File: src/rtl/rgb_led_driver.sv
// -----------------------------------------------------------------------------
// rgb_led_driver
//
// Purpose:
//   Debounces three comparator colour flags into an accepted colour, then
//   drives three LEDs with an 8-bit PWM. Every accepted colour change is
//   announced with a one-cycle pulse and, while enabled, highlighted by a
//   flash of FLASH_PERIODS full PWM periods at 100% drive.
//
// Parameters:
//   STABLE_CYCLES - cycles an input pattern must hold before it is accepted
//                   (must be >= 2)
//   FLASH_PERIODS - full PWM periods of 100% drive after an accepted change
//                   (must be >= 1)
//
// Ports:
//   clk        in   single clock, rising edge
//   rst        in   synchronous active-high reset
//   en         in   drive enable; low forces IDLE and dark LEDs
//   r_in/g_in/b_in in  raw colour flags from the comparator stage
//   duty       in   PWM duty, on-time = duty/256 of a period
//   led_r/g/b  out  registered LED drives
//   changed    out  one-cycle pulse per accepted colour update
//   onehot_err out  high while the accepted colour is not exactly one-hot
// -----------------------------------------------------------------------------
module rgb_led_driver #(
    parameter int STABLE_CYCLES = 4,
    parameter int FLASH_PERIODS = 2
) (
    input  logic       clk,
    input  logic       rst,
    input  logic       en,
    input  logic       r_in,
    input  logic       g_in,
    input  logic       b_in,
    input  logic [7:0] duty,
    output logic       led_r,
    output logic       led_g,
    output logic       led_b,
    output logic       changed,
    output logic       onehot_err
);

    localparam int SW = $clog2(STABLE_CYCLES + 1);
    localparam int FW = (FLASH_PERIODS > 1) ? $clog2(FLASH_PERIODS) : 1;

    localparam logic [SW-1:0] STAB_MAX   = SW'(STABLE_CYCLES);
    localparam logic [SW-1:0] STAB_LAST  = SW'(STABLE_CYCLES - 1);
    localparam logic [FW-1:0] FLASH_LAST = FW'(FLASH_PERIODS - 1);

    typedef enum logic [1:0] {
        ST_IDLE,
        ST_RUN,
        ST_FLASH
    } state_t;

    // Colour vectors are ordered {r, g, b}: bit 2 = red, bit 0 = blue.
    logic [2:0]    rgb_in;

    logic [2:0]    samp_q,       samp_d;
    logic [SW-1:0] stab_q,       stab_d;
    logic [2:0]    color_q,      color_d;
    logic          changed_q,    changed_d;
    logic          onehot_err_q, onehot_err_d;

    state_t        state_q,      state_d;
    logic [7:0]    pwm_q,        pwm_d;
    logic [7:0]    duty_q,       duty_d;
    logic [FW-1:0] flash_q,      flash_d;
    logic [2:0]    led_q,        led_d;

    logic          accept;
    logic          pwm_wrap;
    logic          drive_en;
    logic          pwm_on;

    assign rgb_in = {r_in, g_in, b_in};

    // -------------------------------------------------------------------------
    // Input filter and colour register (independent of en).
    // samp_q holds the previous sample; the counter measures how many edges
    // in a row the incoming pattern has matched it. Comparing the live input
    // against samp_q lets a pattern first sampled at edge k be accepted at
    // edge k+STABLE_CYCLES.
    // -------------------------------------------------------------------------
    always_comb begin
        samp_d = rgb_in;
        stab_d = stab_q;
        if (rgb_in != samp_q) begin
            stab_d = '0;
        end else if (stab_q != STAB_MAX) begin
            stab_d = stab_q + 1'b1;
        end

        // The counter saturates past STAB_LAST, so a held pattern can only
        // be accepted once; the colour compare suppresses redundant updates.
        accept = (stab_q == STAB_LAST) && (rgb_in == samp_q) && (samp_q != color_q);

        color_d   = accept ? samp_q : color_q;
        changed_d = accept;

        onehot_err_d = !((color_q == 3'b001) || (color_q == 3'b010) || (color_q == 3'b100));
    end

    // -------------------------------------------------------------------------
    // Mode FSM, PWM counter, duty capture and flash period counter.
    // Entering or re-arming FLASH restarts pwm_q at 0 so the flash always
    // lasts exactly FLASH_PERIODS full periods.
    // -------------------------------------------------------------------------
    assign pwm_wrap = (pwm_q == 8'hFF);

    always_comb begin
        state_d = state_q;
        pwm_d   = pwm_q;
        duty_d  = duty_q;
        flash_d = flash_q;

        if (!en) begin
            state_d = ST_IDLE;
            pwm_d   = '0;
            flash_d = '0;
        end else begin
            case (state_q)
                ST_IDLE: begin
                    state_d = ST_RUN;
                    pwm_d   = '0;
                    duty_d  = duty;
                end
                ST_RUN: begin
                    pwm_d = pwm_q + 8'd1;
                    if (pwm_wrap) begin
                        duty_d = duty;
                    end
                    if (accept) begin
                        state_d = ST_FLASH;
                        pwm_d   = '0;
                        flash_d = '0;
                    end
                end
                ST_FLASH: begin
                    pwm_d = pwm_q + 8'd1;
                    if (pwm_wrap) begin
                        duty_d = duty;
                    end
                    if (accept) begin
                        pwm_d   = '0;
                        flash_d = '0;
                    end else if (pwm_wrap) begin
                        if (flash_q == FLASH_LAST) begin
                            state_d = ST_RUN;
                            flash_d = '0;
                        end else begin
                            flash_d = flash_q + 1'b1;
                        end
                    end
                end
                default: begin
                    state_d = ST_IDLE;
                    pwm_d   = '0;
                    flash_d = '0;
                end
            endcase
        end
    end

    // -------------------------------------------------------------------------
    // LED drive. en is looked at directly so the LEDs go dark on the first
    // edge after en falls instead of one cycle later with the state.
    // -------------------------------------------------------------------------
    assign drive_en = en && (state_q != ST_IDLE);
    assign pwm_on   = (state_q == ST_FLASH) || (pwm_q < duty_q);

    generate
        for (genvar gi = 0; gi < 3; gi++) begin : g_led
            assign led_d[gi] = drive_en & color_q[gi] & pwm_on;
        end
    endgenerate

    // -------------------------------------------------------------------------
    // State registers
    // -------------------------------------------------------------------------
    always_ff @(posedge clk) begin
        if (rst) begin
            samp_q       <= '0;
            stab_q       <= '0;
            color_q      <= '0;
            changed_q    <= 1'b0;
            onehot_err_q <= 1'b1;
            state_q      <= ST_IDLE;
            pwm_q        <= '0;
            duty_q       <= '0;
            flash_q      <= '0;
            led_q        <= '0;
        end else begin
            samp_q       <= samp_d;
            stab_q       <= stab_d;
            color_q      <= color_d;
            changed_q    <= changed_d;
            onehot_err_q <= onehot_err_d;
            state_q      <= state_d;
            pwm_q        <= pwm_d;
            duty_q       <= duty_d;
            flash_q      <= flash_d;
            led_q        <= led_d;
        end
    end

    assign led_r      = led_q[2];
    assign led_g      = led_q[1];
    assign led_b      = led_q[0];
    assign changed    = changed_q;
    assign onehot_err = onehot_err_q;

endmodule
File: config.mk
export PLATFORM = ihp-sg13g2
export DESIGN_NAME = rgb_led_driver
export DESIGN_NICKNAME = d
export VERILOG_FILES = /design/src/rtl/rgb_led_driver.sv
export SDC_FILE = /design/constraint.sdc
export NUM_CORES = 1
export LEC_CHECK = 0
export ABC_AREA = 0
export BUFFER_PORTS_ARGS = -buffer_cell sg13g2_buf_4
export CAP_MARGIN = 20
export CORE_MARGIN = 18
export CORE_UTILIZATION = 35
export DETAILED_ROUTE_END_ITERATION = 8
export RECOVER_POWER = 25
export SLEW_MARGIN = 30
export SYNTH_ARGS = -nofsm -noshare
export SYNTH_HDL_FRONTEND = slang
export SYNTH_SLANG_ARGS = --single-unit
File: constraint.sdc
create_clock -name clk -period 1.6 [get_ports clk]
set_input_delay 0.08 -clock clk [delete_from_list [all_inputs] [get_ports clk]]
set_output_delay 0.08 -clock clk [all_outputs]
set_load 0.02 [all_outputs]
File: ihp-sg13g2_excerpts/config.mk
# Some lines of ihp-sg13g2/config.mk
# The design's config.mk overrides what is set with ?=.
export DONT_USE_CELLS += \
sg13g2_lgcp_1 \
sg13g2_sighold \
sg13g2_slgcp_1 \
sg13g2_dfrbp_2
export IO_PLACER_V ?= Metal2
export IO_PLACER_H ?= Metal3
export CORE_MARGIN ?= 17.5
export PLACE_DENSITY ?= 0.65
export MIN_ROUTING_LAYER    ?= Metal2
export MAX_ROUTING_LAYER    ?= Metal5
File: ihp-sg13g2_excerpts/tech.lef
# Some lines of ihp-sg13g2/lef/sg13g2_tech.lef
LAYER Metal1
  TYPE ROUTING ;
  DIRECTION HORIZONTAL ;
  PITCH 0.42 ;
  WIDTH 0.16 ;
END Metal1
LAYER Metal2
  TYPE ROUTING ;
  DIRECTION VERTICAL ;
  PITCH 0.48 ;
  WIDTH 0.20 ;
END Metal2
LAYER Metal3
  TYPE ROUTING ;
  DIRECTION HORIZONTAL ;
  PITCH 0.42 ;
  WIDTH 0.20 ;
END Metal3
LAYER Metal4
  TYPE ROUTING ;
  DIRECTION VERTICAL ;
  PITCH 0.48 ;
  WIDTH 0.20 ;
END Metal4
LAYER Metal5
  TYPE ROUTING ;
  DIRECTION HORIZONTAL ;
  PITCH 0.42 ;
  WIDTH 0.20 ;
END Metal5
# Some lines of ihp-sg13g2/lef/sg13g2_stdcell.lef
SITE CoreSite
  CLASS CORE ;
  SIZE 0.48 BY 3.78 ;
END CoreSite
File: ihp-sg13g2_excerpts/setRC.tcl
# Some lines of ihp-sg13g2/setRC.tcl
# kohm/um and pF/um, for estimates until the routed wires are extracted.
set_layer_rc -layer Metal2 -resistance 2.53519E-03 -capacitance 1.69121E-04
set_layer_rc -layer Metal3 -resistance 1.54329E-03 -capacitance 1.82832E-04
set_layer_rc -layer Metal4 -resistance 6.31424E-04 -capacitance 1.66454E-04
set_layer_rc -layer Metal5 -resistance 6.84051E-04 -capacitance 8.57431E-05
set_wire_rc -signal -resistance 2.07259E-03 -capacitance 1.73072E-04
set_wire_rc -clock -resistance 2.48603E-03 -capacitance 1.44812E-04
File: ihp-sg13g2_excerpts/cells.lib
/* Parts of the Liberty data used for synthesis and timing (excerpt, values as in the source).
   Cells: for some kinds of gate, the type with the most instances after synthesis (run 1). Some
   cells of the worst setup path after layout (run 1) are included. Some of that path's arcs have
   their delay table, in full. Where several tables fit an arc's edges, the slowest sets its delay;
   tables that set no delay on this path are left out. Other cells, attributes and tables are
   omitted. */
/* ihp-sg13g2/lib/sg13g2_stdcell_typ_1p20V_25C.lib */
library (sg13g2_stdcell_typ_1p20V_25C) {
  delay_model : table_lookup;
  capacitive_load_unit (1,pf);
  leakage_power_unit : "1pW";
  time_unit : "1ns";
  voltage_unit : "1V";
  nom_temperature : 25;
  nom_voltage : 1.2;
  operating_conditions (sg13g2_stdcell_typ_1p20V_25C) {
    process : 1;
    temperature : 25;
    voltage : 1.2;
  }
  lu_table_template (TIMING_DELAY_7x7ds1) {
    variable_1 : input_net_transition;
    variable_2 : total_output_net_capacitance;
  }
  cell (sg13g2_dfrbpq_1) {
    area : 48.9888;
    cell_leakage_power : 510.516;
    pin (Q) {
      direction : "output";
      function : "IQ";
    }
    pin (CLK) {
      direction : "input";
      capacitance : 0.00276968;
    }
    pin (D) {
      direction : "input";
      capacitance : 0.00141962;
    }
    pin (RESET_B) {
      direction : "input";
      capacitance : 0.00508666;
    }
    ff (IQ,IQN) {
      clear : "RESET_B'";
      clocked_on : "CLK";
      next_state : "D";
    }
  }
  cell (sg13g2_dlygate4sd2_1) {
    area : 14.5152;
    pin (X) {
      direction : "output";
      function : "A";
      timing () {
        related_pin : "A";
        timing_sense : positive_unate;
        timing_type : combinational;
        cell_fall (TIMING_DELAY_7x7ds1) {
          index_1 ("0.0186, 0.0966, 0.174, 0.3294, 0.6408, 1.263, 2.5074");
          index_2 ("0.001, 0.0234, 0.039, 0.0648, 0.108, 0.18, 0.3");
          values ( \
            "0.189468, 0.251529, 0.287116, 0.344799, 0.440875, 0.600811, 0.867", \
            "0.230811, 0.292912, 0.328505, 0.386155, 0.48228, 0.642342, 0.908459", \
            "0.262153, 0.324273, 0.359812, 0.417437, 0.513552, 0.673367, 0.939594", \
            "0.311487, 0.373525, 0.409094, 0.466801, 0.562816, 0.722712, 0.988947", \
            "0.384765, 0.44696, 0.482507, 0.540209, 0.636356, 0.796165, 1.06236", \
            "0.484851, 0.547218, 0.582832, 0.640159, 0.736262, 0.896192, 1.16241", \
            "0.620726, 0.683443, 0.719124, 0.776811, 0.872977, 1.03285, 1.29914" \
          );
        }
      }
    }
    pin (A) {
      direction : "input";
      capacitance : 0.00148265;
    }
  }
  cell (sg13g2_inv_1) {
    area : 5.4432;
    cell_leakage_power : 63.0032;
    pin (Y) {
      direction : "output";
      function : "!(A)";
    }
    pin (A) {
      direction : "input";
      capacitance : 0.00286745;
    }
  }
  cell (sg13g2_nand2_1) {
    area : 7.2576;
    cell_leakage_power : 81.2456;
    pin (Y) {
      direction : "output";
      function : "!(A*B)";
    }
    pin (A) {
      direction : "input";
      capacitance : 0.00288593;
    }
    pin (B) {
      direction : "input";
      capacitance : 0.00297812;
    }
  }
  cell (sg13g2_nor2_1) {
    area : 7.2576;
    cell_leakage_power : 82.9235;
    pin (Y) {
      direction : "output";
      function : "!(A+B)";
      timing () {
        related_pin : "A";
        timing_sense : negative_unate;
        timing_type : combinational;
        cell_fall (TIMING_DELAY_7x7ds1) {
          index_1 ("0.0186, 0.0966, 0.174, 0.3294, 0.6408, 1.263, 2.5074");
          index_2 ("0.001, 0.0234, 0.039, 0.0648, 0.108, 0.18, 0.3");
          values ( \
            "0.025147, 0.0766595, 0.111257, 0.168277, 0.263659, 0.422567, 0.687349", \
            "0.0514367, 0.123247, 0.160424, 0.218452, 0.313842, 0.472716, 0.7375", \
            "0.0665129, 0.158645, 0.202051, 0.265063, 0.362905, 0.521918, 0.786488", \
            "0.0866908, 0.21205, 0.267323, 0.343777, 0.45335, 0.618683, 0.883989", \
            "0.113926, 0.290583, 0.365769, 0.466, 0.602317, 0.793894, 1.07699", \
            "0.148626, 0.400171, 0.507214, 0.64446, 0.829718, 1.07396, 1.41199", \
            "0.191444, 0.541828, 0.697173, 0.897456, 1.15292, 1.49153, 1.93182" \
          );
        }
      }
    }
    pin (A) {
      direction : "input";
      capacitance : 0.00304068;
    }
    pin (B) {
      direction : "input";
      capacitance : 0.00291906;
    }
  }
  cell (sg13g2_o21ai_1) {
    area : 9.072;
    cell_leakage_power : 126.64;
    pin (Y) {
      direction : "output";
      function : "!((A1+A2)*B1)";
    }
    pin (A1) {
      direction : "input";
      capacitance : 0.00337155;
    }
    pin (A2) {
      direction : "input";
      capacitance : 0.0033406;
    }
    pin (B1) {
      direction : "input";
      capacitance : 0.00320963;
    }
  }
  cell (sg13g2_xor2_1) {
    area : 14.5152;
    pin (X) {
      direction : "output";
      function : "(A^B)";
      timing () {
        related_pin : "B";
        timing_sense : positive_unate;
        timing_type : combinational;
        when : "!A";
        cell_fall (TIMING_DELAY_7x7ds1) {
          index_1 ("0.0186, 0.0966, 0.174, 0.3294, 0.6408, 1.263, 2.5074");
          index_2 ("0.001, 0.0234, 0.039, 0.0648, 0.108, 0.18, 0.3");
          values ( \
            "0.0809645, 0.141876, 0.177067, 0.234528, 0.330408, 0.490294, 0.756544", \
            "0.112178, 0.174534, 0.210026, 0.267472, 0.363279, 0.522967, 0.78912", \
            "0.133433, 0.197358, 0.233275, 0.290774, 0.386687, 0.546587, 0.812502", \
            "0.163567, 0.230612, 0.266597, 0.324382, 0.420676, 0.5805, 0.846538", \
            "0.203263, 0.277128, 0.313833, 0.37142, 0.467291, 0.6271, 0.893498", \
            "0.253888, 0.337879, 0.376417, 0.43392, 0.530161, 0.689753, 0.955462", \
            "0.313236, 0.417072, 0.460775, 0.52154, 0.618794, 0.779204, 1.04564" \
          );
        }
      }
    }
    pin (A) {
      direction : "input";
      capacitance : 0.00574527;
    }
    pin (B) {
      direction : "input";
      capacitance : 0.00513561;
    }
  }
}
# The excerpt's cells in the synthesized netlist (run 1)
[synth_cell_usage] lib_cell="dfrbpq_1" count=33 area_um2=1616.6
[synth_cell_usage] lib_cell="nand2_1" count=24 area_um2=174.2
[synth_cell_usage] lib_cell="o21ai_1" count=20 area_um2=181.4
[synth_cell_usage] lib_cell="nor2_1" count=14 area_um2=101.6
[synth_cell_usage] lib_cell="inv_1" count=13 area_um2=70.8
[synth_cell_usage] lib_cell="xor2_1" count=9 area_um2=130.6
[synth_cell_usage] lib_cell="types not in the excerpt (23)" count=66 area_um2=720.2
[synth_cell_usage] lib_cell="total" count=179 area_um2=2995.5

# Cell delays on the worst setup path of the routed design (run 1)
# With extracted wires. A load is pins plus wire; the timer also models wire resistance, so a delay can differ from the table's value at that load.
[layout_path_start] path_kind="input to register" port_arrival_ns=0.0800
[layout_arcs] lib_cell="dlygate4sd3_1" arc="A->X" edge_in_out="fall->fall" wire_delay_in_ns=0.0000 input_transition_ns=0.0000 fanout=1 output_load_pF=0.0033 arc_delay_ns=0.3567 t_out_ns=0.4367
[layout_arcs] lib_cell="dlygate4sd2_1" arc="A->X" edge_in_out="fall->fall" wire_delay_in_ns=0.0000 input_transition_ns=0.0378 fanout=2 output_load_pF=0.0089 arc_delay_ns=0.2214 t_out_ns=0.6582
[layout_arcs] lib_cell="xor2_1" arc="B->X" edge_in_out="fall->fall" wire_delay_in_ns=0.0001 input_transition_ns=0.0413 fanout=2 output_load_pF=0.0100 arc_delay_ns=0.1147 t_out_ns=0.7730
[layout_arcs] lib_cell="nor4_2" arc="C->Y" edge_in_out="fall->rise" wire_delay_in_ns=0.0001 input_transition_ns=0.0799 fanout=4 output_load_pF=0.0206 arc_delay_ns=0.2284 t_out_ns=1.0015
[layout_arcs] lib_cell="nand2_2" arc="B->Y" edge_in_out="rise->fall" wire_delay_in_ns=0.0002 input_transition_ns=0.2260 fanout=8 output_load_pF=0.0382 arc_delay_ns=0.1918 t_out_ns=1.1935
[layout_arcs] lib_cell="nand3_1" arc="B->Y" edge_in_out="fall->rise" wire_delay_in_ns=0.0007 input_transition_ns=0.1511 fanout=8 output_load_pF=0.0369 arc_delay_ns=0.2020 t_out_ns=1.3962
[layout_arcs] lib_cell="nor2_1" arc="A->Y" edge_in_out="rise->fall" wire_delay_in_ns=0.0010 input_transition_ns=0.1758 fanout=1 output_load_pF=0.0033 arc_delay_ns=0.0762 t_out_ns=1.4734
[layout_path_end] t_arrival_ns=1.4734 t_required_ns=1.7060 path_slack_ns=0.2326

==> metrics.txt, run 1 <==
pins over their fanout limit 0; setup TNS 0 ns; RSZ-0062 raised after global routing no; Arr. time, crit path 1.47 ns; Fillers 532; P_leak 297.1 nW; Min Hold Slack 0.01922 ns; CTS buffer count 9; Worst Setup End Kind flip-flop; R2R setup slack 0.39 ns; HP Class input port to flip-flop; gp weighted congestion 0.4355; WL Metal2 2667 um; internal power 1.384 mW; DRC Markers 0; vias in the first global route 1253; Hold Path Origin duty[7]; Via density 5.079; Final Core Density 44.97%; cts hold-fix bufs 0; status finished, final reports clean; Die Span X 128.5 um; library cells used by synthesis 29; Max-slew headroom 87.17%; most frequent cells in the layout dfrbpq_1, tiehi, nand2_1; WL Metal4 62 um; critical path startpoint category input port; CTS tree done; total routed wirelength 4614 um; Psw 252.6 uW; Worst Setup Slack, final 0.2326 ns; dominant synthesized flop cell dfrbpq_1; post-detail-place hpwl 3500 um; R2R Path Start stab_q[0]$_SDFFE_PP0P_; max incr delay on CP 0.36 ns; final net count 262; tap cells 0; Combinational Power Share 5.0%; Clock Skews 0.003928 ns; initial core utilization 35.83%; PD cells 435.4 nW/um^2; Clock Sinks 33; Final period util 85.46%; 1st-iter DRT viols 60; postcts setup bufs 0; port buffer count 18; average size of a mapped cell 16.74 um^2; global-route wire length before repair 7372 um; core box area 8361 um^2; largest net degree at the start of global routing 9; post-synthesis instance total 179; Max Cap Violations 0; clock share of power 26.0%; Min-Delay Endpoint duty_q[7]$_SDFFE_PP0P_; cell family with most CP delay simple AND/OR/NAND/NOR gates; Antenna diodes 0; worst hold path depth 3; slowest CP cell dlygate4sd3_1; Slew Limit Fails 0; pre-CTS setup slack 0.3629 ns; CP cell instances dlygate4sd3_1 -> dlygate4sd2_1 -> xor2_1 -> nor4_2 -> nand2_2 -> nand3_1 -> nor2_1; synthesis-to-layout area growth 25.50%; io pins 19; DR WL/cell 18.24 um; CP Class input port to flip-flop; endpoints failing setup 0; Antenna Nets Post-Route 0; Seq pwr share 69.1%; Pre-Repair DR Iteration Count 3; initial antenna violation count 0; Via Count 1285; post_cts resized 0; Critical Path RT 1.71 ns; DR top layer Metal4; final hold vios 0; CTS clk-pin slew, worst paths 0.04 ns; reg2reg path depth 5; WP buf/inv 2; H-tree Lvls 3; Slew @ Worst Pin 0.3217 ns; share of post-route cells with drive strength above 1 9.881%; Overall Global Routing Usage 4.195%; Seq/Total Area, Yosys 53.97%; Max rail drop VDD 0.002262 V; Root Buffer buf_4; mapped cell area 2996 um^2; CP Max Fanout 8; Switching Share 15.43%; post-route minimum period 1.367 ns; Yosys warning count 1; GRT overflow 0; Metal3 Routed Length 1884 um; Die Height 128.5 um; Pwr Total 1.637 mW; fmax 0.7313 GHz; Max Root-Sink Buffers 2; die area 16520 um^2; num rows 24; Synth Register Bits 33; Worst-Skew Late Latency 0.22 ns; reg2reg end pwm_q[2]$_SDFF_PP0_
[worst max path at each step]
stage / endpoint / cells past startpoint / slack (ns) / startpoint
final: pwm_q[2]$_SDFF_PP0_ / 7 / 0.23 / b_in
after detailed placement: pwm_q[2]$_SDFF_PP0_ / 5 / 0.36 / stab_q[0]$_SDFFE_PP0P_
after CTS: pwm_q[2]$_SDFF_PP0_ / 5 / 0.35 / stab_q[0]$_SDFFE_PP0P_
after global placement: pwm_q[5]$_SDFF_PP0_ / 5 / 0.39 / stab_q[0]$_SDFFE_PP0P_
after floorplan: color_q[0]$_SDFFE_PP0P_ / 5 / 0.55 / stab_q[0]$_SDFFE_PP0P_
after global routing: pwm_q[3]$_SDFF_PP0_ / 7 / 0.12 / b_in
[per-layer routing]
layer   global-route usage [%]  vias to the layer above
Metal1                       -                      734
Metal2                   11.21                      529
Metal3                   6.178                       22
Metal4                       0                        0
Metal5                       0                        -
[worst register-to-register path, stage delays in order (launching register included)]
cell and delay, ns:
dfrbpq_1 0.22, nand3b_1 0.15, nor4_2 0.26, nand2_2 0.19, nand3_1 0.20, nor2_1 0.08
[per-stage QoR]
| step | cells | area (um^2) |
|---|---|---|
| after global placement | 228 | 3480 |
| after global routing | 253 | 3759 |
| after floorplan | 211 | 3228 |
| final | 253 | 3759 |
| after detailed placement | 228 | 3480 |
| after CTS | 244 | 3649 |
[synthesized netlist by cell type (2+ instances only)]
master | n | area [um^2]
nand2_1 | 24 | 174.2
inv_1 | 13 | 70.76
a22oi_1 | 2 | 21.70
dfrbpq_1 | 33 | 1617
o21ai_1 | 20 | 181.4
a21oi_2 | 2 | 29.03
or2_1 | 2 | 18.14
xor2_1 | 9 | 130.6
nand2b_1 | 6 | 54.43
nor2_1 | 14 | 101.6
nor2b_1 | 11 | 99.79
nor4_1 | 4 | 43.55
xnor2_1 | 7 | 101.6
nand4_1 | 2 | 21.77
buf_1 | 2 | 14.52
a21oi_1 | 5 | 45.36
and2_1 | 3 | 27.22
or3_1 | 3 | 38.10
a221oi_1 | 2 | 29.03
nand3_1 | 6 | 54.43
[sequential cells by signal (all words and copies together) (netlist names)]
name	cells
stab_q	3
led_q	3
samp_q	3
pwm_q	8
duty_q	8
onehot_err	1
state_q	2
flash_q	1
color_q	3
changed	1
[logic make-up after synthesis]
| group | after synthesis | share of synthesized area, % |
|---|---|---|
| compound gates | 32 | 10.66 |
| xor+xnor | 16 | 7.753 |
| simple gates | 79 | 22.96 |
| buf+inv | 16 | 3.150 |
| mux | 2 | 1.272 |
| flops | 33 | 53.97 |
| other cells | 1 | 0.2423 |
[area by class of cell]
class                      instances  area (um^2)  area share [%]
sequential                        33         1617           43.00
clock inverter                     7        38.10           1.014
timing repair buffer              29        386.5           10.28
inverter                          13        70.76           1.882
clock buffer                       9        130.6           3.475
tie                               33        239.5           6.371
multi-input combinational        129         1277           33.98
[power by group through the flow]
stage	clock network [mW]	registers, mW	logic [mW]
after floorplan	0	1.14	0.0403
after global placement	0	1.14	0.0668
after detailed placement	0	1.14	0.0673
after CTS	0.444	1.13	0.0674
after global routing	0.487	1.13	0.0906
final	0.425	1.13	0.0812
Note: power is estimated with default switching activity, not from simulation.
==> inputs of run 2 (changes only) <==
Settings changed: CORE_UTILIZATION 35 to 50, PLACE_DENSITY set to 0.72.
==> metrics.txt, run 2 (synthesis results as in run 1) <==
max incr delay on CP 0.37 ns (about the same); total routed wirelength 4850 um (+5.1%); H-tree Lvls 3 (unchanged); vias in the first global route 1294 (+3.3%); Pre-Repair DR Iteration Count 4 (+1); Worst Setup Slack, final 0.3044 ns (+0.07175 ns); Multi-input gate area 1277 um^2 (unchanged); final net count 256 (-2.3%); Top Registers duty_q x8, pwm_q x8; Overall Global Routing Usage 5.788% (+1.6 points); RSZ-0062 raised after global routing no; num rows 20 (-17%); Antenna Nets Post-Route 0 (unchanged); Worst-Skew Late Latency 0.22 ns (about the same); slowest CP cell dlygate4sd3_1; CP cell instances dlygate4sd3_1 -> buf_4 -> xor2_1 -> nor4_2 -> nand2_2 -> nand3_1 -> nor2_1; largest net degree at the start of global routing 9 (unchanged); Critical Path RT 1.70 ns (about the same); CTS tree done; Die Span X 113.4 um (-12%); GRT overflow 0 (unchanged); Clock Sinks 33 (unchanged); 1st-iter DRT viols 52 (-13%); Pwr Total 1.624 mW (-0.76%); Fillers 322 (-39%); pins over their fanout limit 0 (unchanged); Final period util 80.98% (-4.5 points); final instance count without filler cells 247 (-2.4%); Worst Setup End Kind flip-flop; io pins 19 (unchanged); Via density 5.215 (+2.7%); Slew Limit Fails 0 (unchanged); pre-CTS setup slack 0.3409 ns (-0.02196 ns); initial core utilization 51.59% (+16 points); Final Core Density 62.94% (+18 points); critical path startpoint category input port; Clock Skews 0.003869 ns (-0.00005870 ns); Sequential cell area 1617 um^2 (unchanged); WP buf/inv 2 (unchanged); most frequent cells in the layout dfrbpq_1, tiehi, nand2_1; initial antenna violation count 0 (unchanged); DRC Markers 0 (unchanged); PD cells 444.5 nW/um^2 (+2.1%); gp weighted congestion 0.4388 (+0.76%); CTS clk-pin slew, worst paths 0.04 ns (about the same); Slew @ Worst Pin 0.3400 ns (+0.01822 ns); HP Class input port to flip-flop; Max Root-Sink Buffers 2 (unchanged); die area 12860 um^2 (-22%); placed insts 228 (unchanged); Arr. time, crit path 1.39 ns (-0.08 ns); share of post-route cells with drive strength above 1 10.53% (+0.64 points); status finished, final reports clean; Area after DPL 3480 um^2 (unchanged); Via Count 1288 (+0.23%); CP Class input port to flip-flop; cell family with most CP delay simple AND/OR/NAND/NOR gates; setup TNS 0 ns (unchanged); fmax 0.7718 GHz (+5.5%); port buffer count 18 (unchanged); post_cts resized 0 (unchanged); DR WL/cell 19.64 um (+7.7%); Final Instance Area 3654 um^2 (-2.8%); Max-slew headroom 86.44% (-0.73 points); Root Buffer buf_4; tap cells 0 (unchanged); synthesis-to-layout area growth 21.99%; Min Hold Slack 0.01987 ns (+0.0006530 ns); final hold vios 0 (unchanged); post-detail-place hpwl 3777 um (+7.9%); P_leak 146.8 nW (-51%); post-route minimum period 1.296 ns (-0.07175 ns); CTS buffer count 9 (unchanged); CP Max Fanout 8 (unchanged); core box area 5806 um^2 (-31%); Antenna diodes 0 (unchanged); endpoints failing setup 0 (unchanged); Die Height 113.4 um (-12%); Max rail drop VDD 0.002746 V (+21%); Max Cap Violations 0 (unchanged); global-route wire length before repair 7898 um (+7.1%)
==> run 2: area by class of cell <==
class	count	area share, %
tie	33	6.554
clock buffer	9	3.575
timing repair buffer	23	7.696
inverter	13	1.936
multi-input combinational	129	34.96
sequential	33	44.24
clock inverter	7	1.043
==> run 2: worst reg2reg max path, delay by kind of cell (launching register included) <==
kind	cells	stage delay (ns)
AND/OR/NAND/NOR	5	0.91
flip-flops	1	0.22
==> run 2: report_power, final <==
part           internal [mW]  switching (mW)
Clock                  0.219           0.201
Combinational         0.0330          0.0403
Sequential              1.12         0.00697
Total                   1.38           0.248
==> run 2: final timing paths <==
kind / cells after the start / from / to / slack (ns)
min reg2reg: 2 / duty_q[6]$_SDFFE_PP0P_ / duty_q[6]$_SDFFE_PP0P_ / 0.32
min: 2 / g_in / samp_q[1]$_SDFF_PP0_ / 0.02
max reg2reg: 5 / stab_q[0]$_SDFFE_PP0P_ / pwm_q[5]$_SDFF_PP0_ / 0.36
max: 7 / b_in / pwm_q[5]$_SDFF_PP0_ / 0.30
==> run 2: routing by layer <==
metal,share of wire (%),global-route usage [%],vias to the layer above,routed length [um]
Metal5,0,0,-,0
Metal4,1.8,0,0,88
Metal3,39,7.911,16,1881
Metal2,59,16.29,550,2880
Metal1,-,-,722,-
==> run 2: what timing repair did <==
item / in CTS / in global routing
setup buffers: 0 / 0
hold endpoints to repair: 0 / 3
hold buffers: 0 / 3
